[src/rtl/tff_updown_counter.sv]
// tff_updown_counter: modulo-MODULUS up/down counter built from a bank of
// toggle flip-flops. The next count is turned into a per-bit toggle vector
// (t_vec) that the T stages use. The block also provides clamped parallel
// load, terminal-count detection, a wrap pulse and a saturating wrap counter.
module tff_updown_counter #(
  parameter int unsigned WIDTH   = 4,
  parameter int unsigned MODULUS = 16,
  parameter int unsigned WCNT_W  = 8
) (
  input  logic              clk,
  input  logic              rst_n,
  input  logic              en,
  input  logic              up,
  input  logic              load,
  input  logic [WIDTH-1:0]  load_val,
  input  logic              clr,
  output logic [WIDTH-1:0]  q,
  output logic [WIDTH-1:0]  t_vec,
  output logic              tc,
  output logic              wrap,
  output logic [WCNT_W-1:0] wrap_cnt
);

  // Largest legal count value. Computing the range check one bit wider
  // means MODULUS = 2**WIDTH does not overflow.
  localparam logic [WIDTH-1:0] TOP     = WIDTH'(MODULUS - 1);
  localparam logic [WIDTH:0]   MOD_EXT = (WIDTH + 1)'(MODULUS);

  logic [WIDTH-1:0]  q_q;
  logic [WIDTH-1:0]  q_d;
  logic [WIDTH-1:0]  t_vec_d;
  logic              tc_d;
  logic              at_top;
  logic              at_zero;
  logic              wrap_q;
  logic [WCNT_W-1:0] wrap_cnt_q;
  logic [WCNT_W-1:0] wrap_cnt_d;

  // Next-count selection (load > count > hold), toggle vector and terminal count
  always_comb begin
    at_top  = (q_q == TOP);
    at_zero = (q_q == '0);
    q_d     = q_q;
    if (load) begin
      q_d = ({1'b0, load_val} >= MOD_EXT) ? TOP : load_val;
    end else if (en) begin
      if (up) begin
        q_d = at_top ? '0 : q_q + WIDTH'(1);
      end else begin
        q_d = at_zero ? TOP : q_q - WIDTH'(1);
      end
    end
    // The T bank only sees the difference between the current and next count,
    // so load, count and hold all reach q through the same toggle path.
    t_vec_d = q_q ^ q_d;
    tc_d    = en & ~load & ((up & at_top) | (~up & at_zero));
  end

  // Wrap counter next state: clear wins over increment, increment saturates
  always_comb begin
    wrap_cnt_d = wrap_cnt_q;
    if (clr) begin
      wrap_cnt_d = '0;
    end else if (tc_d && (wrap_cnt_q != '1)) begin
      wrap_cnt_d = wrap_cnt_q + WCNT_W'(1);
    end
  end

  // Toggle flip-flop bank plus wrap pulse and wrap counter registers
  always_ff @(posedge clk or negedge rst_n) begin
    if (!rst_n) begin
      q_q        <= '0;
      wrap_q     <= 1'b0;
      wrap_cnt_q <= '0;
    end else begin
      q_q        <= q_q ^ t_vec_d;
      wrap_q     <= tc_d;
      wrap_cnt_q <= wrap_cnt_d;
    end
  end

  assign q        = q_q;
  assign t_vec    = t_vec_d;
  assign tc       = tc_d;
  assign wrap     = wrap_q;
  assign wrap_cnt = wrap_cnt_q;

endmodule

[config.mk]
export PLATFORM = ihp-sg13g2
export DESIGN_NAME = tff_updown_counter
export DESIGN_NICKNAME = d
export VERILOG_FILES = /design/src/rtl/tff_updown_counter.sv
export SDC_FILE = /design/constraint.sdc
export NUM_CORES = 1
export LEC_CHECK = 0
export ABC_AREA = 1
export BUFFER_PORTS_ARGS = -buffer_cell sg13g2_buf_2
export CORE_AREA = 20 20 83 86
export DETAILED_ROUTE_END_ITERATION = 6
export DIE_AREA = 0 0 103 106
export SLEW_MARGIN = 20
export SYNTH_ARGS = -nofsm -noshare
export SYNTH_HDL_FRONTEND = slang
export SYNTH_SLANG_ARGS = --single-unit
[constraint.sdc]
create_clock -name clk -period 0.9 [get_ports clk]
set_input_delay 0.09 -clock clk [delete_from_list [all_inputs] [get_ports clk]]
set_output_delay 0.09 -clock clk [all_outputs]
set_load 0.03 [all_outputs]
==> results of run 1 <==
==> routing by layer <==
metal	vias up	track usage [%]	wire length, um
Metal2	412	12.4	2040
Metal5	-	0	0
Metal4	0	0	52
Metal3	14	6.98	1420
Metal1	516	-	-
==> area by class of cell <==
class	instances	share of cell area [%]
flip-flops and latches	13	29.0
clock inverters	1	0.246
multi-input cells	88	38.8
inverters	16	4.27
repair buffers	63	26.4
clock buffers	3	1.23
==> cells in the mapped netlist, drive strengths merged <==
| cell type | n | share of area, % |
|---|---|---|
| nand2 | 37 | 19 |
| nand3 | 18 | 11 |
| inv | 16 | 6.0 |
| dfrbpq | 13 | 43 |
| nor2 | 13 | 6.4 |
| nor3 | 6 | 4.2 |
| a21oi | 4 | 2.4 |
| xnor2 | 3 | 2.9 |
| nor2b | 2 | 1.5 |
| o21ai | 2 | 1.2 |
| buf | 1 | 0.49 |
| nand2b | 1 | 0.61 |
| nand4 | 1 | 0.73 |
| xor2 | 1 | 0.98 |
==> through the flow <==
stage | cells | area [sq um] | setup TNS [ps]
2_1_floorplan | 118 | 1500 | -1650
3_3_place_gp | 169 | 1930 | -894
3_5_place_dp | 169 | 1930 | -1050
4_1_cts | 190 | 2160 | -2680
5_1_grt | 184 | 2210 | -4000
6_report | 184 | 2210 | -2540
==> what timing repair did <==
action / CTS / global route
setup endpoints to repair: 14 / 17
endpoints found under the hold margin: 0 / 0
setup buffers: 18 / 4
gates cloned: 0 / 0
resized for setup: 21 / 21
pin swaps: 11 / 9
==> flip-flops by register name, summed over array words and instances (netlist names) <==
name and count:
wrap 1, q 4, wrap_cnt 8
==> worst max-delay path by stage <==
| stage | from | to | slack, ps |
|---|---|---|---|
| floorplan | q[0] | wrap_cnt[5] | -220 |
| global placement | wrap_cnt[2] | wrap_cnt[5] | -120 |
| detailed placement | wrap_cnt[2] | wrap_cnt[4] | -130 |
| CTS | q[0] | t_vec[1] | -250 |
| global route | q[0] | t_vec[2] | -370 |
| finish | q[1] | t_vec[2] | -280 |
==> cells by family (layout without fill, tap and decap cells) <==
logic type / after synthesis / in the layout / share of synthesized area, %
simple gates: 78 / 78 / 43.0
buf+inv: 17 / 83 / 6.49
flops: 13 / 13 / 43.0
compound gates: 6 / 6 / 3.67
xor+xnor: 4 / 4 / 3.92
==> worst max-delay path: stages, from the launching register on <==
cell,delay [ps]
dfrbpq_2,210
inv_2,30
buf_1,70
nand2_1,70
nand2_2,50
nand2_2,50
nand2_2,40
nand3_1,110
nand2_2,60
xnor2_1,90
buf_2,140
==> power groups by stage <==
stage	Sequential, mW	Clock [mW]	Combinational, mW
2_1_floorplan	0.902	0	0.154
3_3_place_gp	0.851	0	0.351
3_5_place_dp	0.852	0	0.355
4_1_cts	0.836	0.197	0.399
5_1_grt	0.837	0.221	0.468
6_report	0.837	0.192	0.427
==> impl_results.md, run 1 <==
- Fillers: ~230
- CTS tree: done
- Worst slew margin: 93.8%
- Via count: 942
- Pwr Total: 1.45 mW
- WS Path Type: flop to output port
- Reg2Reg Setup Slack: -210 ps
- Die X: 103 um
- Post-Syn Area per Cell: between 10 and 15 sq um
- Clock Latency Late Sink: between 150 and 200 ps
- Drc violations: 0
- Run status: finished, violations left
- Pre-Repair DR Iteration Count: 4
- Remaining global-route overflow: 0
- Most common cell after layout, fill and taps aside: buf_2
- Clock-pin slew on the worst setup and hold paths: 80 ps
- Hold_sp: clr
- Syn Nets: 128
- Vias in the first global route: about 940
- Total CTS buffers: 3
- Cell count of the worst reg-to-reg path: 11
- Final setup viols: 15
- First-pass GRT wire length: 5580 um
- Layout area overhead: 49.2%
- Final Util: between 50% and 60%
- Worst reg2reg endpoint: wrap_cnt[0]
- Area taken by multi-input logic gates: around 860 sq um
- Clock Sinks: 13
- Port Buffers: 27
- Starting Density: 39.3%
- Slack of the critical path: -280 ps
- Routed Wire Length: 3510 um
- I/O pin cnt: 28
- Worst EP required: 810 ps
- Synth warnings: 1
- Register area: 642 sq um
- Most frequent cells in the layout: 37 x buf_2, 25 x buf_1, 21 x nand2_2, 18 x nand3_1, 16 x nand2_1
- Clock Skew: 4.20 ps
- Max FO, Critical Path: 3
- CTS H-tree lvls: 1
- Root Driver: buf_2
- Final Cycle Share: 131%
- Internal: 1.08 mW
- DP Worst Slack: -126 ps
- Via density: 5.12
- Clk pwr share: 13.2%
- N_diodes: 0
- Die ar.: approximately 11000 sq um
- Remaining antenna violation count: 0
- Failing checks: negative setup slack
- GPL Wtd Cong: 0.480
- Layout cell share with drive strength beyond 1: 43.5%
- Seq cells post-synth: 13
- WL per Instance: 19.1 um
- Tightest Hold Check Type: input port to flop
- RR Startpoint: q[0]
- Endpoint type of the worst setup path: output port
- Fin. max-slew vios: 0
- Hold path cells: 2
- Nets: around 200
- Iter 0 DRT Violations: 33
- RSZ-0062 raised after global routing: true
- Fin Hold WS: ~93 ps
- Critical Path AT: 1090 ps
- Sequential power share: 57.5%
- Gate power share: 29.3%
- Hold path endpoint: wrap_cnt[7]
- Detailed Place HPWL: 2690 um
- Worst slew pin tran: about 160 ps
- Post-synthesis instance total: 118
- F_max: around 0.85 GHz
- Pwr dens: 658 nW/um^2
- Tapcell Cnt: 0
- Fin crit period: 1180 ps
- Core Region: 3770 sq um
- Max Cap Violations: 0
- Post-synthesis cell type count: 18
- Sw frac: 26.0%
- Hold_buf cts: 0
- Net switching power figure: 0.379 mW
- Cell Rows: 16
- Mapped cell area: 1480 sq um
- Antenna violations before repair: 0
- P_leak: about 110 nW
- Final hold vios: 0
- Chip Height: 106 um
- Post-synthesis sequential area ratio: between 40% and 50%
- Largest net degree at the start of global routing: 9
- Worst setup SP type: flop
- Clock tree buffer depth: 2
- Max IR drop VDD: approximately 5.2 mV
- Global-route usage over all layers: 4.63%
- Max-fanout violation count: 0
(Power assumes the default switching activity.)
==> run 2, diff against run 1 <==
ABC_AREA = not set   (was 1)
PLACE_DENSITY = 0.67   (was not set)
==> run 2 against run 1 <==
  * The run still ends with negative setup slack unresolved
  * Non-clock buffer count is 4 higher
  * Routed wire length is 3.8% higher
  * Worst setup slack better by 48 ps
  * Power is 10% lower
  * Count of clock-buffer cells in the layout stayed put
  * Critical endpoint is now tc
==> impl_results.md, run 2 <==
- Detailed Place HPWL: 2760 um (+2.6%)
- Area taken by multi-input logic gates: 894 sq um (+4.2%)
- Clock Skew: 3.17 ps (-1.04 ps)
- Register area: 642 sq um (unchanged)
- Fin. max-slew vios: 0 (unchanged)
- Drc violations: 0 (unchanged)
- Clock tree buffer depth: 2 (unchanged)
- Tightest Hold Check Type: input port to flop
- CTS tree: done
- Fin Hold WS: 89.3 ps (-3.35 ps)
- Hold_buf cts: 0 (unchanged)
- Sequential power share: 63.1% (+5.6 points)
- Placed cells: 152 (-10%)
- Wl on Metal2: 2120 um (+4.2%)
- CP max stage delay: 220 ps (about the same)
- Slack of the critical path: -232 ps (+47.9 ps)
- Mapped cell area: 1600 sq um (+8.1%)
- Layout cell share with drive strength beyond 1: 31.3% (-12 points)
- Leading register cell type out of synthesis: dfrbpq_1
- Slowest cell on crit path: dfrbpq_2
- Most common cell after layout, fill and taps aside: buf_2
- First-pass GRT wire length: 5820 um (+4.4%)
- Most frequent cells in the layout: 34 x buf_2, 31 x buf_1, 15 x o21ai_1, 10 x dfrbpq_1
- Hold path cells: 3 (+1)
- Clock Sinks: 13 (unchanged)
- N_diodes: 0 (unchanged)
- Worst setup SP type: flop
- Top delay family on crit path: simple AND/OR/NAND/NOR gates
- WP depth: 6 (-4)
- Clk pwr share: 14.7% (+1.5 points)
- Worst slew margin: 93.8% (about the same)
- Total CTS buffers: 3 (unchanged)
- Worst slew pin tran: 157 ps (+0.0110 ps)
- Seq cells post-synth: 13 (unchanged)
- Port Buffers: 27 (unchanged)
- Final setup viols: 17 (+2)
- Cell taking the most area after synthesis: dfrbpq_1
- Fillers: 222 (-2.2%)
- WL Metal4: 113 um (+120%)
- Synth warnings: 1 (unchanged)
- Die ar.: 10900 sq um (unchanged)
- RR Startpoint: q[1]
- Metal3 routed WL: 1410 um (-0.84%)
- Pwr dens: 593 nW/um^2 (-9.8%)
- Cell count of the worst reg-to-reg path: 6 (-5)
- Net switching power figure: 0.306 mW (-19%)
- Die X: 103 um (unchanged)
- Clock Latency Late Sink: 170 ps (about the same)
- Run status: finished, violations left
- WS Path Type: flop to output port
- Vias in the first global route: 916 (-3.0%)
- Hold_sp: load_val[1]
- Post-synthesis cell type count: 24 (+6)
- Endpoint type of the worst setup path: output port
- Chip Height: 106 um (unchanged)
- RSZ-0062 raised after global routing: true
- F_max: 0.883 GHz (+4.2%)
- Remaining antenna violation count: 0 (unchanged)
- Setup_tns: -2530 ps (+17.4 ps)
- Final hold vios: 0 (unchanged)
- Sw frac: 23.5% (-2.6 points)
- Max IR drop VDD: 3.88 mV (-26%)
- Failing checks: negative setup slack
- CP cell instances: nor4_2, nand3_1, buf_8, buf_8, nand2_2, buf_8
- Global-route usage over all layers: 4.87% (+0.24 points)
- Max-fanout violation count: 0 (unchanged)
- Cell Rows: 16 (unchanged)
- Gate power share: 22.1% (-7.2 points)
- Worst Path Buf+Inv: 3 (unchanged)
- Post-synthesis instance total: 100 (-15%)
- Via density: 5.48 (+7.0%)
- CTS H-tree lvls: 1 (unchanged)
- Iter 0 DRT Violations: 56 (+70%)
- Layout area overhead: 37.4%
- Clock-pin slew on the worst setup and hold paths: 80 ps (about the same)
- WL per Instance: 21.9 um (+15%)
- Top post-synthesis cells by count: 15 x o21ai_1, 13 x dfrbpq_1, 9 x nand2_1
- I/O pin cnt: 28 (unchanged)
- Max FO, Critical Path: 3 (unchanged)
- Critical Path Start: q[1]
- Routed Wire Length: 3640 um (+3.8%)
- Starting Density: 42.5% (+3.2 points)
- Worst EP required: 810 ps (about the same)
- Fin cells: 166 (-9.8%)
- Pre-Repair DR Iteration Count: 4 (unchanged)
- Tapcell Cnt: 0 (unchanged)
- Fin crit period: 1130 ps (-47.9 ps)
- Post-Syn Area per Cell: 16.0 sq um (+28%)
- Final Cycle Share: 126% (-5.3 points)
- Antenna violations before repair: 0 (unchanged)
- Most area-consuming cells after synthesis: dfrbpq_1 40%, o21ai_1 8.5%, mux2_1 6.8%
- Dominant cell by count in the synthesized netlist: o21ai_1
- Crit path top cell by count: buf_8
- Internal: 0.999 mW (-7.1%)
- Post-synth top area share: 39.8% (-3.2 points)
- Max reg flops: 8 (unchanged)
- Largest net degree at the start of global routing: 9 (unchanged)
- Max Cap Violations: 0 (unchanged)
- Remaining global-route overflow: 0 (unchanged)
- GPL Wtd Cong: 0.494 (+2.8%)
- Nets: 177 (-9.2%)
- Critical Path AT: 1040 ps (-50 ps)
- Post-synthesis sequential area ratio: 39.8% (-3.2 points)
- Root Driver: buf_2
- Via count: 909 (-3.5%)
- Syn Nets: 110 (-14%)
- P_leak: 109 nW (-0.11%)
- Core Region: 3770 sq um (unchanged)
[run 2: cell count changes in the layout (fill, tap and decap cells not counted), sizes merged, moves of 6 or more]
cell	before	now
nand2	37	9
nor2	13	7
mux2	0	6
nand3	18	2
o21ai	2	15
inv	17	4
and3	0	6
[run 2: layout make-up]
type | count | area share (%)
Timing Repair Buffer | 67 | 27.9
Clock buffer | 3 | 1.24
Sequential cell | 13 | 29.2
Inverter | 3 | 0.742
Clock inverter | 1 | 0.247
Multi-Input combinational cell | 79 | 40.6
[run 2: path summary, 6_finish.rpt]
kind	slack, ps	to
worst max-delay path	-230	tc
worst min-delay path	90	q[1]
worst max register to register	-170	wrap_cnt[4]
worst min register to register	400	wrap_cnt[7]
max in group asynchronous	560	wrap_cnt[3]
min in group asynchronous	130	wrap_cnt[6]
[run 2: power by group through the flow]
stage               Clock, mW  Sequential [mW]  Combinational (mW)
floorplan                   0            0.868               0.131
global placement            0            0.836               0.260
detailed placement          0            0.839               0.265
CTS                     0.197            0.823               0.289
global route            0.215            0.824               0.317
finish                  0.192            0.824               0.289
[run 2: worst register-to-register path, stage by stage (launching register included)]
cell and delay [ps]:
dfrbpq_2 220, nor4_2 160, nand3_1 160, buf_8 120, buf_8 80, a21oi_2 60, mux2_1 160
[run 2: kinds of logic after synthesis]
group / count (synthesis) / share of synthesized area [%]
flip-flops: 13 / 39.8
AND/OR/NAND/NOR: 41 / 25.0
multiplexers: 6 / 6.80
AO/OA/AOI/OAI: 23 / 15.4
buffers and inverters: 8 / 4.87
XOR/XNOR: 9 / 8.15
[run 2: per-stage QoR]
step / instance area [sq um] / util, % / setup WS (ps) / total power [mW]
5_1_grt: 2200 / 58.3 / -298 / 1.36
6_report: 2200 / 58.3 / -232 / 1.31
2_1_floorplan: 1620 / - / -146 / 0.999
3_3_place_gp: 2030 / 53.8 / -25.8 / 1.10
3_5_place_dp: 2030 / 53.8 / -57.9 / 1.10
4_1_cts: 2190 / 58.1 / -192 / 1.31
[run 2: metal layers]
| layer | part of all wire (%) | GRT usage [%] |
|---|---|---|
| Metal2 | 58 | 14.3 |
| Metal3 | 39 | 6.45 |
| Metal4 | 3.1 | 0 |
| Metal5 | 0 | 0 |
[run 2: timing repair]
action                                  CTS  global route
setup buffers                            19             3
endpoints found under the hold margin     0             0
pin swaps                                18             5
endpoints found under the setup margin   15            18
resized for setup                        10             3
==> run 3, diff against run 2 <==
PLACE_DENSITY = not set   (was 0.67)
PLACE_DENSITY_LB_ADDON = 0.3   (was not set)
==> run 3 against run 2 <==
  * The run still ends with negative setup slack unresolved
  * Die area did not move
  * Worst setup slack gained 50 ps
  * Register-to-register slack is essentially flat
  * Critical path type is now flop to flop
  * Power up 1.3%
  * Global-route usage grew 0.19 points
  * Combinational power grew 10%
  * Core utilization is 2.0 points higher
  * Clock power decreased by 5%
  * Cell count increased by 1.2%
  * Routed wire length increased by 2.5%
==> impl_results.md, run 3 (synthesis gave the netlist of run 2 again) <==
- Clock Latency Late Sink: 170 ps (about the same)
- Max IR drop VDD: 4.49 mV (+16%)
- Worst EP required: 930 ps (+120 ps)
- Starting Density: 42.5% (unchanged)
- Global-route usage over all layers: 5.07% (+0.19 points)
- RSZ-0062 raised after global routing: true
- Critical Path AT: 1110 ps (+70 ps)
- F_max: 0.923 GHz (+4.6%)
- Vias in the first global route: 941 (+2.7%)
- Cell Rows: 16 (unchanged)
- Max Cap Violations: 0 (unchanged)
- CTS tree: done
- Remaining antenna violation count: 0 (unchanged)
- Via density: 5.48 (about the same)
- Final setup viols: 17 (unchanged)
- Port Buffers: 27 (unchanged)
- Drc violations: 0 (unchanged)
- Via count: 920 (+1.2%)
- Largest net degree at the start of global routing: 9 (unchanged)
- Most frequent cells in the layout: 38 x buf_2, 26 x buf_1, 15 x o21ai_1, 10 x dfrbpq_1, 8 x nand2_1
- Worst Path Buf+Inv: 3 (unchanged)
- Chip Height: 106 um (unchanged)
- Routed Wire Length: 3730 um (+2.5%)
- Slack of the critical path: -183 ps (+49.5 ps)
- WS Path Type: flop to flop
- CTS H-tree lvls: 1 (unchanged)
- Pre-Repair DR Iteration Count: 4 (unchanged)
- Final hold vios: 0 (unchanged)
- Max FO, Critical Path: 4 (+1)
- Top delay family on crit path: buffers and inverters
- Slowest cell on crit path: dfrbpq_2
- Endpoint type of the worst setup path: flop
- Worst slew pin tran: 147 ps (-9.48 ps)
- Fin Hold WS: 93.9 ps (+4.63 ps)
- CP max stage delay: 230 ps (about the same)
- Run status: finished, violations left
- DP Worst Slack: -56.0 ps (+1.90 ps)
- GPL Wtd Cong: 0.505 (+2.2%)
- CP cell instances: buf_2, and3_1, o21ai_1, buf_1, buf_1, xor2_1, o21ai_1
- Clock tree buffer depth: 2 (unchanged)
- Clock Skew: 7.11 ps (+3.94 ps)
- First-pass GRT wire length: 6130 um (+5.3%)
- Tapcell Cnt: 0 (unchanged)
- Final Util: 60.3% (+2.0 points)
- Die ar.: 10900 sq um (unchanged)
- Core Region: 3770 sq um (unchanged)
- I/O pin cnt: 28 (unchanged)
- Worst slew margin: 94.1% (+0.38 points)
- Final Cycle Share: 120% (-5.5 points)
- Fillers: 216 (-2.7%)
- Max-fanout violation count: 0 (unchanged)
- N_diodes: 0 (unchanged)
- Fin crit period: 1080 ps (-49.5 ps)
- Antenna violations before repair: 0 (unchanged)
- Most common cell after layout, fill and taps aside: buf_2
- Register area: 642 sq um (unchanged)
- Root Driver: buf_2
- Clock Sinks: 13 (unchanged)
- Failing checks: negative setup slack
- Total CTS buffers: 3 (unchanged)
- Pwr dens: 582 nW/um^2 (-2.0%)
- Die X: 103 um (unchanged)
- P_leak: 106 nW (-2.7%)
- Nets: 179 (+1.1%)
- Worst setup SP type: flop
- Layout area overhead: 42.0%
- Tightest Hold Check Type: input port to flop
- Area taken by multi-input logic gates: 898 sq um (+0.41%)
- WL per Instance: 22.2 um (+1.3%)
- Fin. max-slew vios: 0 (unchanged)
- Layout cell share with drive strength beyond 1: 35.1% (+3.8 points)
- Clock-pin slew on the worst setup and hold paths: 80 ps (about the same)
- Iter 0 DRT Violations: 32 (-43%)
- Remaining global-route overflow: 0 (unchanged)
- Detailed Place HPWL: 2830 um (+2.3%)
- Max reg flops: 8 (unchanged)
run 3: changes by cell type in the layout (fill, tap and decap cells not counted), sizes merged:
cell and delta:
buf +2
run 3: stage by stage:
stage / instances / total power, mW / instance area (sq um) / setup TNS, ps
after floorplan: 100 / 0.999 / 1620 / -1040
final: 168 / 1.32 / 2280 / -2200
after global placement: 150 / 1.10 / 2020 / -206
after CTS: 168 / 1.31 / 2250 / -2180
after detailed placement: 150 / 1.10 / 2020 / -320
after global routing: 168 / 1.37 / 2280 / -3410
run 3: power by group:
part	internal, mW	switching, mW	total [mW]
registers	0.807	0.0150	0.822
logic	0.145	0.174	0.319
clock network	0.0703	0.112	0.182
total	1.02	0.301	1.32
run 3: metal layers:
layer	share of wire [%]	routed length [um]	vias up	track usage, %
Metal1	-	-	497	-
Metal2	61	2290	403	14.9
Metal3	37	1400	18	6.68
Metal4	1.3	48	2	0
Metal5	0.080	3	-	0
run 3: path summary, 6_finish.rpt:
check                           slack (ps)  cells after the start   startpoint          end
worst max-delay path                  -180                      7         q[0]         q[2]
max in group asynchronous              540                      2        rst_n  wrap_cnt[6]
worst min-delay path                    90                      3  load_val[3]         q[3]
min in group asynchronous              160                      1        rst_n  wrap_cnt[0]
worst min register to register         350                      2  wrap_cnt[7]  wrap_cnt[7]
worst max register to register        -180                      7         q[0]         q[2]
run 3: final cells by class:
| cell class | count | share of cell area, % |
|---|---|---|
| clock buffers | 3 | 1.20 |
| clock inverters | 1 | 0.239 |
| inverters | 3 | 0.718 |
| multi-input cells | 79 | 39.5 |
| flip-flops and latches | 13 | 28.2 |
| repair buffers | 69 | 30.1 |
run 3: repair_timing:
item                                    CTS  global route
gates resized for setup                  12             6
hold endpoints to repair                  0             0
pin swaps                                11             6
endpoints found under the setup margin   15            17
hold buffers                              0             0
setup buffers                            16             2
run 3: worst reg2reg max path, stage delays in order (launching register included):
cell	delay [ps]
dfrbpq_2	230
buf_2	100
and3_1	120
o21ai_1	90
buf_1	90
buf_1	70
xor2_1	100
o21ai_1	130
